`src/rtl/dsp48e2_alu.sv`:
```
// Behavioural DSP48E2 subset: A:B concat, signed 27x18 multiply, W/X/Y/Z mux and 48-bit ALU.
// Each pipeline stage is present only when its *REG parameter is 1.
module dsp48e2_alu #(
  parameter int          AREG     = 0,
  parameter int          BREG     = 0,
  parameter int          CREG     = 0,
  parameter int          MREG     = 0,
  parameter int          PREG     = 0,
  parameter string       USE_MULT = "NONE",
  parameter logic [47:0] RND      = 48'h0
) (
  input  logic        clock,
  input  logic        reset,
  input  logic        cea,
  input  logic        ceb,
  input  logic        cec,
  input  logic        cem,
  input  logic        cep,
  input  logic [29:0] a,
  input  logic [17:0] b,
  input  logic [47:0] c,
  input  logic [3:0]  alumode,
  input  logic [8:0]  opmode,
  input  logic [2:0]  carryinsel,
  input  logic        carryin,
  output logic [47:0] p
);
  localparam bit MULT_ON = (USE_MULT == "MULTIPLY");

  logic [29:0] w_a;
  logic [17:0] w_b;
  logic [47:0] w_c, w_m, w_mraw, w_pfb, w_alu;
  logic signed [44:0] w_prod;
  logic [47:0] w_x, w_y, w_z, w_w, w_cin, w_sum;
  logic        w_s;

  // Enables and clock are dead in register-free configurations.
  logic w_unused_ok;
  assign w_unused_ok = ^{clock, reset, cea, ceb, cec, cem, cep};

  generate
    if (AREG == 1) begin : g_areg
      logic [29:0] r_a;
      always_ff @(posedge clock)
        if (reset) r_a <= '0;
        else if (cea) r_a <= a;
      assign w_a = r_a;
    end else begin : g_anoreg
      assign w_a = a;
    end

    if (BREG == 1) begin : g_breg
      logic [17:0] r_b;
      always_ff @(posedge clock)
        if (reset) r_b <= '0;
        else if (ceb) r_b <= b;
      assign w_b = r_b;
    end else begin : g_bnoreg
      assign w_b = b;
    end

    if (CREG == 1) begin : g_creg
      logic [47:0] r_c;
      always_ff @(posedge clock)
        if (reset) r_c <= '0;
        else if (cec) r_c <= c;
      assign w_c = r_c;
    end else begin : g_cnoreg
      assign w_c = c;
    end
  endgenerate

  assign w_prod = $signed(w_a[26:0]) * $signed(w_b);
  assign w_mraw = MULT_ON ? {{3{w_prod[44]}}, w_prod} : 48'h0;

  generate
    if (MREG == 1) begin : g_mreg
      logic [47:0] r_m;
      always_ff @(posedge clock)
        if (reset) r_m <= '0;
        else if (cem) r_m <= w_mraw;
      assign w_m = r_m;
    end else begin : g_mnoreg
      assign w_m = w_mraw;
    end

    // Without a P register there is nothing to feed back, so P reads as 0.
    if (PREG == 1) begin : g_preg
      logic [47:0] r_p;
      always_ff @(posedge clock)
        if (reset) r_p <= '0;
        else if (cep) r_p <= w_alu;
      assign w_pfb = r_p;
      assign p     = r_p;
    end else begin : g_pnoreg
      assign w_pfb = 48'h0;
      assign p     = w_alu;
    end
  endgenerate

  always_comb begin
    w_x = '0;
    w_y = '0;
    w_z = '0;
    w_w = '0;
    // M is only meaningful when both X and Y select it.
    case (opmode[1:0])
      2'b01:   if (opmode[3:0] == 4'b0101) w_x = w_m;
      2'b10:   w_x = w_pfb;
      2'b11:   w_x = {w_a, w_b};
      default: w_x = '0;
    endcase
    case (opmode[3:2])
      2'b10:   w_y = '1;
      2'b11:   w_y = w_c;
      default: w_y = '0;
    endcase
    case (opmode[6:4])
      3'b010, 3'b100: w_z = w_pfb;
      3'b011:         w_z = w_c;
      3'b110:         w_z = 48'($signed(w_pfb) >>> 17);
      default:        w_z = '0;
    endcase
    case (opmode[8:7])
      2'b01:   w_w = w_pfb;
      2'b10:   w_w = RND;
      2'b11:   w_w = w_c;
      default: w_w = '0;
    endcase
  end

  assign w_cin = {47'h0, (carryinsel == 3'b000) & carryin};
  assign w_sum = w_z + w_w + w_x + w_y + w_cin;
  assign w_s   = opmode[3];

  always_comb begin
    w_alu = '0;
    case (alumode)
      4'b0000: w_alu = w_sum;
      4'b0001: w_alu = ~w_z + w_w + w_x + w_y + w_cin;
      4'b0010: w_alu = ~w_sum;
      4'b0011: w_alu = w_z - (w_w + w_x + w_y + w_cin);
      4'b0100, 4'b0111: w_alu = w_s ? ~(w_x ^ w_z) : (w_x ^ w_z);
      4'b0101, 4'b0110: w_alu = w_s ? (w_x ^ w_z) : ~(w_x ^ w_z);
      4'b1100: w_alu = w_s ? (w_x | w_z)  : (w_x & w_z);
      4'b1101: w_alu = w_s ? (w_x | ~w_z) : (w_x & ~w_z);
      4'b1110: w_alu = w_s ? ~(w_x | w_z) : ~(w_x & w_z);
      4'b1111: w_alu = w_s ? (~w_x & w_z) : (~w_x | w_z);
      default: w_alu = '0;
    endcase
  end
endmodule

```
`config.mk`:
```
export PLATFORM = ihp-sg13g2
export DESIGN_NAME = dsp48e2_alu
export DESIGN_NICKNAME = d
export VERILOG_FILES = /design/src/rtl/dsp48e2_alu.sv
export SDC_FILE = /design/constraint.sdc
export NUM_CORES = 1
export LEC_CHECK = 0
export ABC_AREA = 1
export BUFFER_PORTS_ARGS = -buffer_cell sg13g2_buf_1
export CAP_MARGIN = 40
export CORE_ASPECT_RATIO = 0.5
export CORE_UTILIZATION = 60
export DETAILED_ROUTE_END_ITERATION = 6
export PLACE_DENSITY = 0.86
export SYNTH_ARGS = -nofsm -noshare
export SYNTH_HDL_FRONTEND = slang
export SYNTH_SLANG_ARGS = --single-unit
```
`constraint.sdc`:
```
create_clock -name vclk -period 5.5
set_input_delay 1.1 -clock vclk [all_inputs]
set_output_delay 1.1 -clock vclk [all_outputs]
set_load 0.01 [all_outputs]
```
# Word-level counts from Yosys, hierarchy flattened

Index checks and enable logic that the tools add are counted.
Widths: inputs -> output; s select.

Output and inout port bits: 48
Logic and storage cells: 57
Bits of input ports: 120
Flip-flop bits (word level): 0

Reductions and logical operators: 4
Multiplexer cells: 11
Add/subtract/negate cells: 12
Eq/ne operators: 16
Bitwise logic cells: 14

Operators with widths:

| kind               | count |
|---|---|
| $pmux 48 s10       | 1 |
| $mux 48            | 9 |
| $add 48x48->48     | 8 |
| $not 48->48        | 6 |
| $add 48x1->48      | 3 |
| $and 48x48->48     | 3 |
| $or 48x48->48      | 3 |
| $pmux 48 s2        | 1 |
| $sub 48x48->48     | 1 |
| $xor 48x48->48     | 1 |
| $eq 4x3->1 const B | 4 |
| $eq 4x4->1 const B | 4 |
| $eq 2x2->1 const B | 4 |
| $eq 4x2->1 const B | 2 |
| $eq 4x1->1 const B | 1 |
| $logic_not 4->1    | 1 |
| $reduce_or 2->1    | 2 |
| $eq 3x2->1 const B | 1 |
| $logic_not 3->1    | 1 |
| $and 1x1->1        | 1 |

# Longest topological paths before layout

Gate-level depths: netlist (run 1).

Depth in word-level cells: 8
Mapped depth: 53
Gate-level depth less buffers: 52

# Worst setup path after synthesis (run 1)

OpenSTA, ideal clock, no wires.

Path type: input-to-output
Start: input port opmode[4]
End: output port p[40]
Cell stages on the path: 49
Required time: 4.400 ns
Data arrival time: 4.214 ns
Setup slack: 0.186 ns
Cells stage by stage: nand2_1 > nor2_2 > inv_4 > buf_8 > nor2_2 > buf_8 > inv_4 > xnor2_1 > nor2_1 > inv_1 > nand3_1 > nand3_1 > buf_4 > o21ai_1 > nand2_1 > nand3_1 > nand3_1 > nand3_1 > (+13 left out) > nand2_2 > nand2_2 > nand2_1 > nand2_1 > nand2_2 > nand2_1 > nand2_2 > nand2_1 > nand2_2 > nand3_1 > nand2_2 > nand2_1 > nand2b_1 > nand2_1 > nand2_1 > xnor2_1 > nand2b_1 > nand4_1

Word-level cells in the longest chain between the ends: 8
Elaborated cells between the ends (all ways): 30

Ends and longest elaborated chain:

| element                                                | line          | text |
|---|---|---|
| start: declaration                                     | 23            | `input logic [8:0] opmode,` |
| $eq 3x2->1 *                                           | 118           | `case (opmode[6:4])` |
| $mux 48 *                                              | 118           |  |
| $add 48x48->48 / $not 48->48 (equally long branches)   | 133, 140, 146 |  |
| $add 48x48->48 (on tied branches) (2 in a row)         | 133, 140      |  |
| $add 48x1->48 / $add 48x48->48 (equally long branches) | 133, 140      |  |
| $not 48->48 / $add 48x1->48 (equally long branches)    | 141, 140      |  |
| $pmux 48 s10 *                                         | 138           | `case (alumode)` |
| end: declaration                                       | 26            | `output logic [47:0] p` |

Every way passes the cells marked *; elsewhere a longest branch is shown, timed or not.

# Worst setup path in the final report (run 1)

Start: input port opmode[1]
End: output port p[37]

Word-level cells in the longest chain between the ends: 7
Elaborated cells between the ends (all ways): 31

Ends and longest elaborated chain:

| element                                              | line     | text |
|---|---|---|
| $eq 2x2->1 *                                         | 107      | `case (opmode[1:0])` |
| $mux 48 *                                            | n/a      |  |
| $add 48x48->48 (on tied branches) (2 in a row)       | 142, 133 |  |
| $add 48x1->48 (on tied branches)                     | 142, 133 |  |
| $sub 48x48->48 / $not 48->48 (equally long branches) | 142, 141 |  |
| $pmux 48 s10 *                                       | 138      |  |

Marked as above.

==> qor.txt, run 1 <==
Max_slew headroom - 71.7%
DRT iter0 DRCs - 4610
Sw frac - 60.0%
Max-fanout violation count - 0
Syn avg cell area - 9.20 µm²
Seq. pwr - 0 mW
Failing checks - design-rule violations, negative setup slack
Metal3 GRT Util - 22.9%
Max-cap violations - 0
Io pins - 168
DR pass1 iterations - 7
Die Y - 211 µm
Synth area leaders - xnor2_1, nand2_1, o21ai_1
Total GRT Usage - 17.9%
Setup CP Type - in2out
# rows - 46
Crit path largest cell delay - 210 ps
Grt Metal4 use - 6.43%
Metal4 wire len - 34.1 mm
Core region area - 61000 µm²
Gr busiest metal - Metal2
Leakage - 1400 nW
Seq/Total Area, Yosys - 0%
Psw - 1.91 mW
Post-Syn Area - 37000 µm²
First-pass GRT wire length - 182 mm
WL/cell - 25.9 µm
Metal2 WL - 51.3 mm
Dpl hpwl - 93.2 mm
Worst IR Drop VDD - 0.00473 V
Yosys top cell area share - 18.2%
CP startpoint kind - input port
Most used cell, CP - nand2_2
Endpoints failing hold - 0
Starting Density - 60.7%
GR Overflow Total - 0
Internal power - 1.27 mW
CP required - 4400 ps
Inserted Diodes - 0
Sequential cell area - 0 µm²
Post-Place Cells - 4995
WL Metal3 - 44.3 mm
Comb power - 3.18 mW
Top power group - combinational logic
Vias in the first global route - 28.6k
GR Util Metal2 - 45.2%
Final Wtd Congestion - 0.536
CP max FO - 6
Sequential Power Share - 0%
RSZ-0062 raised after global routing - true
Nature of the critical path endpoint - output pin
DRC Markers - 41
Worst min path class - in2out
Tap Cells - 0
Critical-path top delay cell - o21ai_1
Synth cell types - 36
Top-count cell post-synth - nand2_1
Layout net count - 5261
Vias per cell - 6.77
Drt total wl - 133 mm
Finished Layout Cells - 5139
Largest net degree at the start of global routing - 9
Fillers - 2380
Area Growth Syn to Fin - 21.8%
Share of post-route cells with drive strength above 1 - 6.65%
Largest area contributor in the netlist - xnor2_1
Routed Antenna Nets - 0
Initial antenna violation count - 0
YS warnings - 0
Util after Layout - 73.9%
Top cell family by delay on the critical path - simple AND/OR/NAND/NOR gates
Clkbuf count - 0
Period minus WS final - 6930 ps
Seq cells - 0
Power per standard cell area - 70.5 nW/µm²
Most frequent cells after synthesis - nand2_1, inv_1, o21ai_1
Tcrit/Tclk final - 126%
Outcome - finished, violations left
CP arrival - 5830 ps
Die footprint - 81400 µm²
FMAX - 144 MHz
Post-Syn Nets - 4145
Worst Tran Pin Value - 710 ps
DIE WIDTH - 386 µm
Via Count - 34.8k
Total power - 3.18 mW
Setup-failing EPs final - 42
Cell count after synthesis - 4025
Post-Place Setup Slack - -580 ps
PortBufs - 161
Crit path buffers/inverters - 11
Logic pwr share - 100.0%
Worst setup margin - -1430 ps
Max-slew violations - 0
worst paths after layout:
kind / from / endpoint / slack (ps) / cells past startpoint
max: opmode[1] / p[37] / -1430 / 50
min: alumode[1] / p[3] / 2740 / 6
cell usage in the layout, fill, tap and decap left out, types with 11 or more instances in the layout:
master	synthesis	layout
a21o_1	53	53
a21oi_1	299	291
a21oi_2	4	12
a221oi_1	26	26
a22oi_1	11	11
and2_1	35	35
buf_1	160	1207
buf_2	15	92
buf_8	12	11
inv_1	537	536
inv_2	13	13
nand2_1	602	576
nand2_2	116	142
nand2b_1	181	181
nand3_1	111	111
nand3b_1	12	12
nand4_1	26	26
nor2_1	457	450
nor2_2	15	22
nor2b_1	106	102
nor3_1	94	94
nor4_1	13	13
o21ai_1	468	468
or2_1	22	22
xnor2_1	465	465
xor2_1	117	117
routing by layer:
metal / vias to the layer above / share of wire [%]
Metal3: 4662 / 33
Metal5: - / 2.5
Metal2: 14600 / 39
Metal1: 14900 / -
Metal4: 712 / 26
through the flow:
| step | cell area (µm²) | TNS (ps) | hold slack [ps] |
|---|---|---|---|
| after floorplan | 37000 | 0 | 2490 |
| after global placement | 43500 | -5050 | 2690 |
| after detailed placement | 43500 | -12520 | 2710 |
| after CTS | 44500 | -11210 | 2710 |
| after global routing | 45100 | -44710 | 2770 |
| final | 45100 | -44450 | 2740 |
cell families (layout without fill, tap and decap cells):
logic type	after synthesis	in the layout	share of synthesized area, %
and+or+nand+nor	1819	1819	40.7
AOI/OAI and AO/OA	861	861	22.1
buffers and inverters	763	1877	14.3
xor gates and xnor gates	582	582	22.8
power by group through the flow:
stage | Clock [mW] | Combinational (mW) | Sequential (mW)
after floorplan | 0 | 1.87 | 0
after global placement | 0 | 2.58 | 0
after detailed placement | 0 | 2.74 | 0
after CTS | 0 | 2.84 | 0
after global routing | 0 | 3.38 | 0
cell type report:
class	count	area [µm²]	area share, %
multi-input combinational	3262	31900	70.7
timing repair buffer	1321	10100	22.4
inverter	556	3100	6.86
what timing repair did:
action | CTS | global route
setup buffers | 110 | 92
pin swaps | 42 | 58
hold endpoints to repair | 0 | 0
setup endpoints to repair | 27 | 37
hold buffers | 0 | 0
cloned | 0 | 0
gates resized for setup | 63 | 63
(Power assumes the default switching activity.)
==> run 2: changes to the inputs <==
--- a/config.mk
+++ b/config.mk
@@ -9,9 +9,9 @@
 export BUFFER_PORTS_ARGS = -buffer_cell sg13g2_buf_1
 export CAP_MARGIN = 40
 export CORE_ASPECT_RATIO = 0.5
-export CORE_UTILIZATION = 60
+export CORE_UTILIZATION = 42
 export DETAILED_ROUTE_END_ITERATION = 6
-export PLACE_DENSITY = 0.86
+export PLACE_DENSITY = 0.64
 export SYNTH_ARGS = -nofsm -noshare
 export SYNTH_HDL_FRONTEND = slang
 export SYNTH_SLANG_ARGS = --single-unit
==> run 2 against run 1 <==
  * The flow finishes with violations (negative setup slack)
  * Die area is 37% higher
  * Sequential share of layout area stayed put
  * First-iteration DRC count is 54% lower
  * Count of clock-buffer cells in the layout stayed put
  * Cell count is 2.2% higher
  * Combinational power is 6.6% lower
  * Total power is 6.4% lower
  * Final area is 2.0% higher
==> qor.txt, run 2 (same netlist as run 1, synthesis figures left out) <==
Clkbuf count - 0 (unchanged)
Worst min path class - in2out (unchanged)
Vias in the first global route - 26.8k (was 28.6k)
GR Overflow Total - 0 (unchanged)
CP required - 4400 ps (about the same)
Psw - 1.68 mW (was 1.91 mW)
Dpl hpwl - 87.8 mm (was 93.2 mm)
Cts hold-fix bufs - 0 (unchanged)
Final Wtd Congestion - 0.491 (was 0.536)
Max-fanout violation count - 0 (unchanged)
Core region area - 87200 µm² (was 61000 µm²)
Top cell family by delay on the critical path - buffers and inverters (was simple AND/OR/NAND/NOR gates)
FMAX - 150 MHz (was 144 MHz)
Vias per cell - 5.52 (was 6.77)
Setup CP Type - in2out (unchanged)
Max_slew headroom - 80.5% (was 71.7%)
Sw frac - 56.3% (was 60.0%)
Seq. pwr - 0 mW
Crit path largest cell delay - 180 ps (was 210 ps)
Share of post-route cells with drive strength above 1 - 6.97% (was 6.65%)
Nature of the critical path endpoint - output pin (unchanged)
Die footprint - 111000 µm² (was 81400 µm²)
# rows - 55 (was 46)
WL/cell - 20.3 µm (was 25.9 µm)
Failing checks - negative setup slack (was design-rule violations, negative setup slack)
CP max FO - 3 (was 6)
Period minus WS final - 6690 ps (was 6930 ps)
Sum of negative setup slack - -22750 ps (was -44450 ps)
Critical-path top delay cell - xnor2_1 (was o21ai_1)
DR pass1 iterations - 5 (was 7)
Tap Cells - 0 (unchanged)
Io pins - 168 (unchanged)
Largest net degree at the start of global routing - 9 (unchanged)
CP arrival - 5590 ps (was 5830 ps)
Comb power - 2.97 mW (was 3.18 mW)
RSZ-0062 raised after global routing - true (unchanged)
Sequential Power Share - 0% (about the same)
Area Growth Syn to Fin - 24.3% (was 21.8%)
Crit path buffers/inverters - 35 (was 11)
Most common cell after layout, fill and taps aside - buf_1 (unchanged)
Max-cap violations - 0 (unchanged)
Die Y - 245 µm (was 211 µm)
Placed Instance Area - 44000 µm² (was 43500 µm²)
Leakage - 2740 nW (was 1400 nW)
CP startpoint kind - input port (unchanged)
Worst setup margin - -1190 ps (was -1430 ps)
Max-slew violations - 0 (unchanged)
DRC Markers - 0 (was 41)
Layout net count - 5373 (was 5261)
Finished Layout Cells - 5251 (was 5139)
DRT iter0 DRCs - 2098 (was 4610)
Most used cell, CP - buf_1 (was nand2_2)
Seq cells - 0 (unchanged)
Initial antenna violation count - 0 (unchanged)
Inserted Diodes - 0 (unchanged)
Sequential cell area - 0 µm² (unchanged)
Finished Cell Area - 46000 µm² (was 45100 µm²)
Routed Antenna Nets - 0 (unchanged)
Endpoints failing hold - 0 (unchanged)
Post-Place Cells - 5067 (was 4995)
Setup-failing EPs final - 36 (was 42)
Logic pwr share - 99.9% (was 100.0%)
First-pass GRT wire length - 164 mm (was 182 mm)
Drt total wl - 106 mm (was 133 mm)
Outcome - finished, violations left (unchanged)
Commonest non-fill, non-tap cells in the layout - buf_1, nand2_1, inv_1 (unchanged)
Top power group - combinational logic (unchanged)
Starting Density - 42.4% (was 60.7%)
Worst Tran Pin Value - 490 ps (was 710 ps)
Via Count - 29.0k (was 34.8k)
Worst IR Drop VDD - 0.00317 V (was 0.00473 V)
DIE WIDTH - 455 µm (was 386 µm)
Tcrit/Tclk final - 122% (was 126%)
Power per standard cell area - 64.7 nW/µm² (was 70.5 nW/µm²)
PortBufs - 161 (unchanged)
Total GRT Usage - 11.6% (was 17.9%)
Internal power - 1.30 mW (was 1.27 mW)
-- run 2: what timing repair did --
action / CTS / global route
endpoints found under the setup margin: 28 / 37
setup buffers: 203 / 102
gates resized for setup: 65 / 94
pin swaps: 40 / 71
-- run 2: metal layers --
layer	share of wire (%)	global-route usage [%]	vias to the layer above	routed length, µm
Metal1	-	-	15100	-
Metal2	51	29.9	12400	54400
Metal3	38	16.6	1398	40800
Metal4	10	1.43	49	11100
Metal5	0.11	0	-	118
-- run 2: final cells by class --
| class | instances | area [µm²] |
|---|---|---|
| repair buffers | 1433 | 10900 |
| fillers | 5601 | 41200 |
| multi-input cells | 3262 | 32000 |
| inverters | 556 | 3100 |
-- run 2: power by group through the flow --
stage / clock, mW / combinational, mW / sequential, mW
2_1_floorplan: 0 / 1.87 / 0
3_3_place_gp: 0 / 2.66 / 0
3_5_place_dp: 0 / 2.73 / 0
4_1_cts: 0 / 2.88 / 0
5_1_grt: 0 / 3.29 / 0
-- run 2: through the flow --
stage	total power, mW	hold slack, ps	utilization, %	setup slack (ps)
floorplan	1.87	2490	-	186
global placement	2.66	2770	50.5	-599
detailed placement	2.73	2790	50.5	-682
CTS	2.88	2790	52.4	-472
global route	3.29	2830	52.8	-1260
finish	2.98	2780	52.8	-1190
-- run 2: final timing paths --
check / start / endpoint / cells after the start
setup / recovery: opmode[1] / p[2] / 48
hold / removal: alumode[0] / p[45] / 5
==> run 3: changes to the inputs <==
--- a/config.mk
+++ b/config.mk
@@ -9,8 +9,11 @@
 export BUFFER_PORTS_ARGS = -buffer_cell sg13g2_buf_1
 export CAP_MARGIN = 40
 export CORE_ASPECT_RATIO = 0.5
+export CORE_MARGIN = 20
 export CORE_UTILIZATION = 42
 export DETAILED_ROUTE_END_ITERATION = 6
+export GPL_TIMING_DRIVEN = 0
+export MAX_ROUTING_LAYER = Metal4
 export PLACE_DENSITY = 0.64
 export SYNTH_ARGS = -nofsm -noshare
 export SYNTH_HDL_FRONTEND = slang
==> run 3 against run 2 <==
  * The run still ends with negative setup slack unresolved
  * Total power shrank 1.3%
  * Utilization fell by 2.1 points
  * Worst setup slack gained 420 ps
  * Count of clock-buffer cells in the layout is the same
  * Maximum frequency increased by 6.8%
  * Critical path type unchanged
  * Critical endpoint is now p[34]
==> qor.txt, run 3 (same netlist as run 1, synthesis figures left out) <==
Seq. pwr - 0 mW
GR Overflow Total - 0 (unchanged)
Layout net count - 4776 (was 5373)
Period minus WS final - 6260 ps (was 6690 ps)
Tcrit/Tclk final - 114% (was 122%)
WL/cell - 26.7 µm (was 20.3 µm)
Sequential Power Share - 0% (about the same)
Via Count - 28.4k (was 29.0k)
Routed Antenna Nets - 0 (unchanged)
DIE WIDTH - 460 µm (was 455 µm)
Top cell family by delay on the critical path - simple AND/OR/NAND/NOR gates (was buffers and inverters)
Top power group - combinational logic (unchanged)
Vias per cell - 6.11 (was 5.52)
Comb power - 2.94 mW (was 2.97 mW)
Initial antenna violation count - 0 (unchanged)
# rows - 54 (was 55)
Worst IR Drop VDD - 0.00298 V (was 0.00317 V)
Max-fanout violation count - 0 (unchanged)
Outcome - finished, violations left (unchanged)
Inserted Diodes - 0 (unchanged)
Logic pwr share - 99.9% (about the same)
CP arrival - 5160 ps (was 5590 ps)
Most used cell, CP - nand2_2 (was buf_1)
Share of post-route cells with drive strength above 1 - 11.5% (was 6.97%)
Area Growth Syn to Fin - 17.2% (was 24.3%)
Endpoints failing hold - 0 (unchanged)
FMAX - 160 MHz (was 150 MHz)
Worst setup margin - -761 ps (was -1190 ps)
Io pins - 168 (unchanged)
Crit path largest cell delay - 180 ps (about the same)
Sequential cell area - 0 µm² (unchanged)
Post-Place Setup Slack - -2140 ps (was -682 ps)
PortBufs - 156 (was 161)
Largest net degree at the start of global routing - 9 (unchanged)
Fillers - 5575 (was 5601)
Commonest non-fill, non-tap cells in the layout - buf_1, inv_1, nand2_1 (was buf_1, nand2_1, inv_1)
Max-slew violations - 0 (unchanged)
Worst min path class - in2out (unchanged)
Max-cap violations - 0 (unchanged)
Final Wtd Congestion - 0.680 (was 0.491)
Max_slew headroom - 82.4% (was 80.5%)
DRC Markers - 0 (unchanged)
Starting Density - 43.2% (was 42.4%)
Crit path buffers/inverters - 8 (was 35)
Core region area - 85600 µm² (was 87200 µm²)
CP max FO - 7 (was 3)
DR pass1 iterations - 5 (unchanged)
Nature of the critical path endpoint - output pin (unchanged)
RSZ-0062 raised after global routing - true (unchanged)
Leakage - 2810 nW (was 2740 nW)
Tap Cells - 0 (unchanged)
First-pass GRT wire length - 188 mm (was 164 mm)
Total GRT Usage - 19.2% (was 11.6%)
Finished Cell Area - 43400 µm² (was 46000 µm²)
Die Y - 250 µm (was 245 µm)
Internal power - 1.20 mW (was 1.30 mW)
Clkbuf count - 0 (unchanged)
Power per standard cell area - 67.7 nW/µm² (was 64.7 nW/µm²)
Placed Instance Area - 38800 µm² (was 44000 µm²)
Setup CP Type - in2out (unchanged)
Seq cells - 0 (unchanged)
Psw - 1.73 mW (was 1.68 mW)
Util after Layout - 50.7% (was 52.8%)
Vias in the first global route - 26.8k (about the same)
Worst Tran Pin Value - 442 ps (was 490 ps)
Dpl hpwl - 101 mm (was 87.8 mm)
Most common cell after layout, fill and taps aside - buf_1 (unchanged)
DRT iter0 DRCs - 2609 (was 2098)
Sw frac - 58.9% (was 56.3%)
CP startpoint kind - input port (unchanged)
CP required - 4400 ps (about the same)
Drt total wl - 124 mm (was 106 mm)
Critical-path top delay cell - o21ai_1 (was xnor2_1)
Setup-failing EPs final - 32 (was 36)
Failing checks - negative setup slack (unchanged)
Die footprint - 115000 µm² (was 111000 µm²)
## run 3: cell count changes in the layout (fill, tap and decap cells not counted), sizes merged
cell / previous run / this run
buf: 1433 / 836
## run 3: worst paths after layout
check,from,end,slack (ps),depth (start not counted)
worst max-delay path,opmode[1],p[34],-760,52
worst min-delay path,c[47],p[47],2750,7
## run 3: routing by layer
metal   GRT usage, %  vias up  wire, µm
Metal5             -        -         0
Metal4          1.67        0     12800
Metal3          22.5     1690     55600
Metal2          32.5    12800     56100
Metal1             -    13900         -
## run 3: through the flow
step | power, mW | hold WS, ps | setup TNS [ps] | std cells
final | 2.94 | 2750 | -18420 | 4654
after global routing | 3.22 | 2790 | -28320 | 4654
after CTS | 2.82 | 2740 | -14600 | 4825
after detailed placement | 2.42 | 2750 | -56500 | 4275
after global placement | 2.35 | 2740 | -14280 | 4181
after floorplan | 1.87 | 2490 | 0 | 4025
## run 3: what timing repair did
| item | 4_1_cts | 5_1_grt |
|---|---|---|
| setup buffers | 628 | 97 |
| pin swaps | 135 | 110 |
| gates resized for setup | 250 | 141 |
| endpoints found under the setup margin | 43 | 42 |
| hold buffers | 0 | 0 |
| endpoints found under the hold margin | 0 | 0 |
## run 3: layout make-up
| cell class | count | area, µm² | area share (%) |
|---|---|---|---|
| Timing Repair Buffer | 638 | 5550 | 12.8 |
| Buffer | 198 | 2230 | 5.14 |
| Inverter | 556 | 3120 | 7.20 |
| Multi-Input combinational cell | 3262 | 32500 | 74.9 |
## run 3: power by group through the flow
stage / Sequential, mW / Combinational (mW) / Clock [mW]
floorplan: 0 / 1.87 / 0
global placement: 0 / 2.35 / 0
detailed placement: 0 / 2.42 / 0
CTS: 0 / 2.82 / 0
global route: 0 / 3.22 / 0
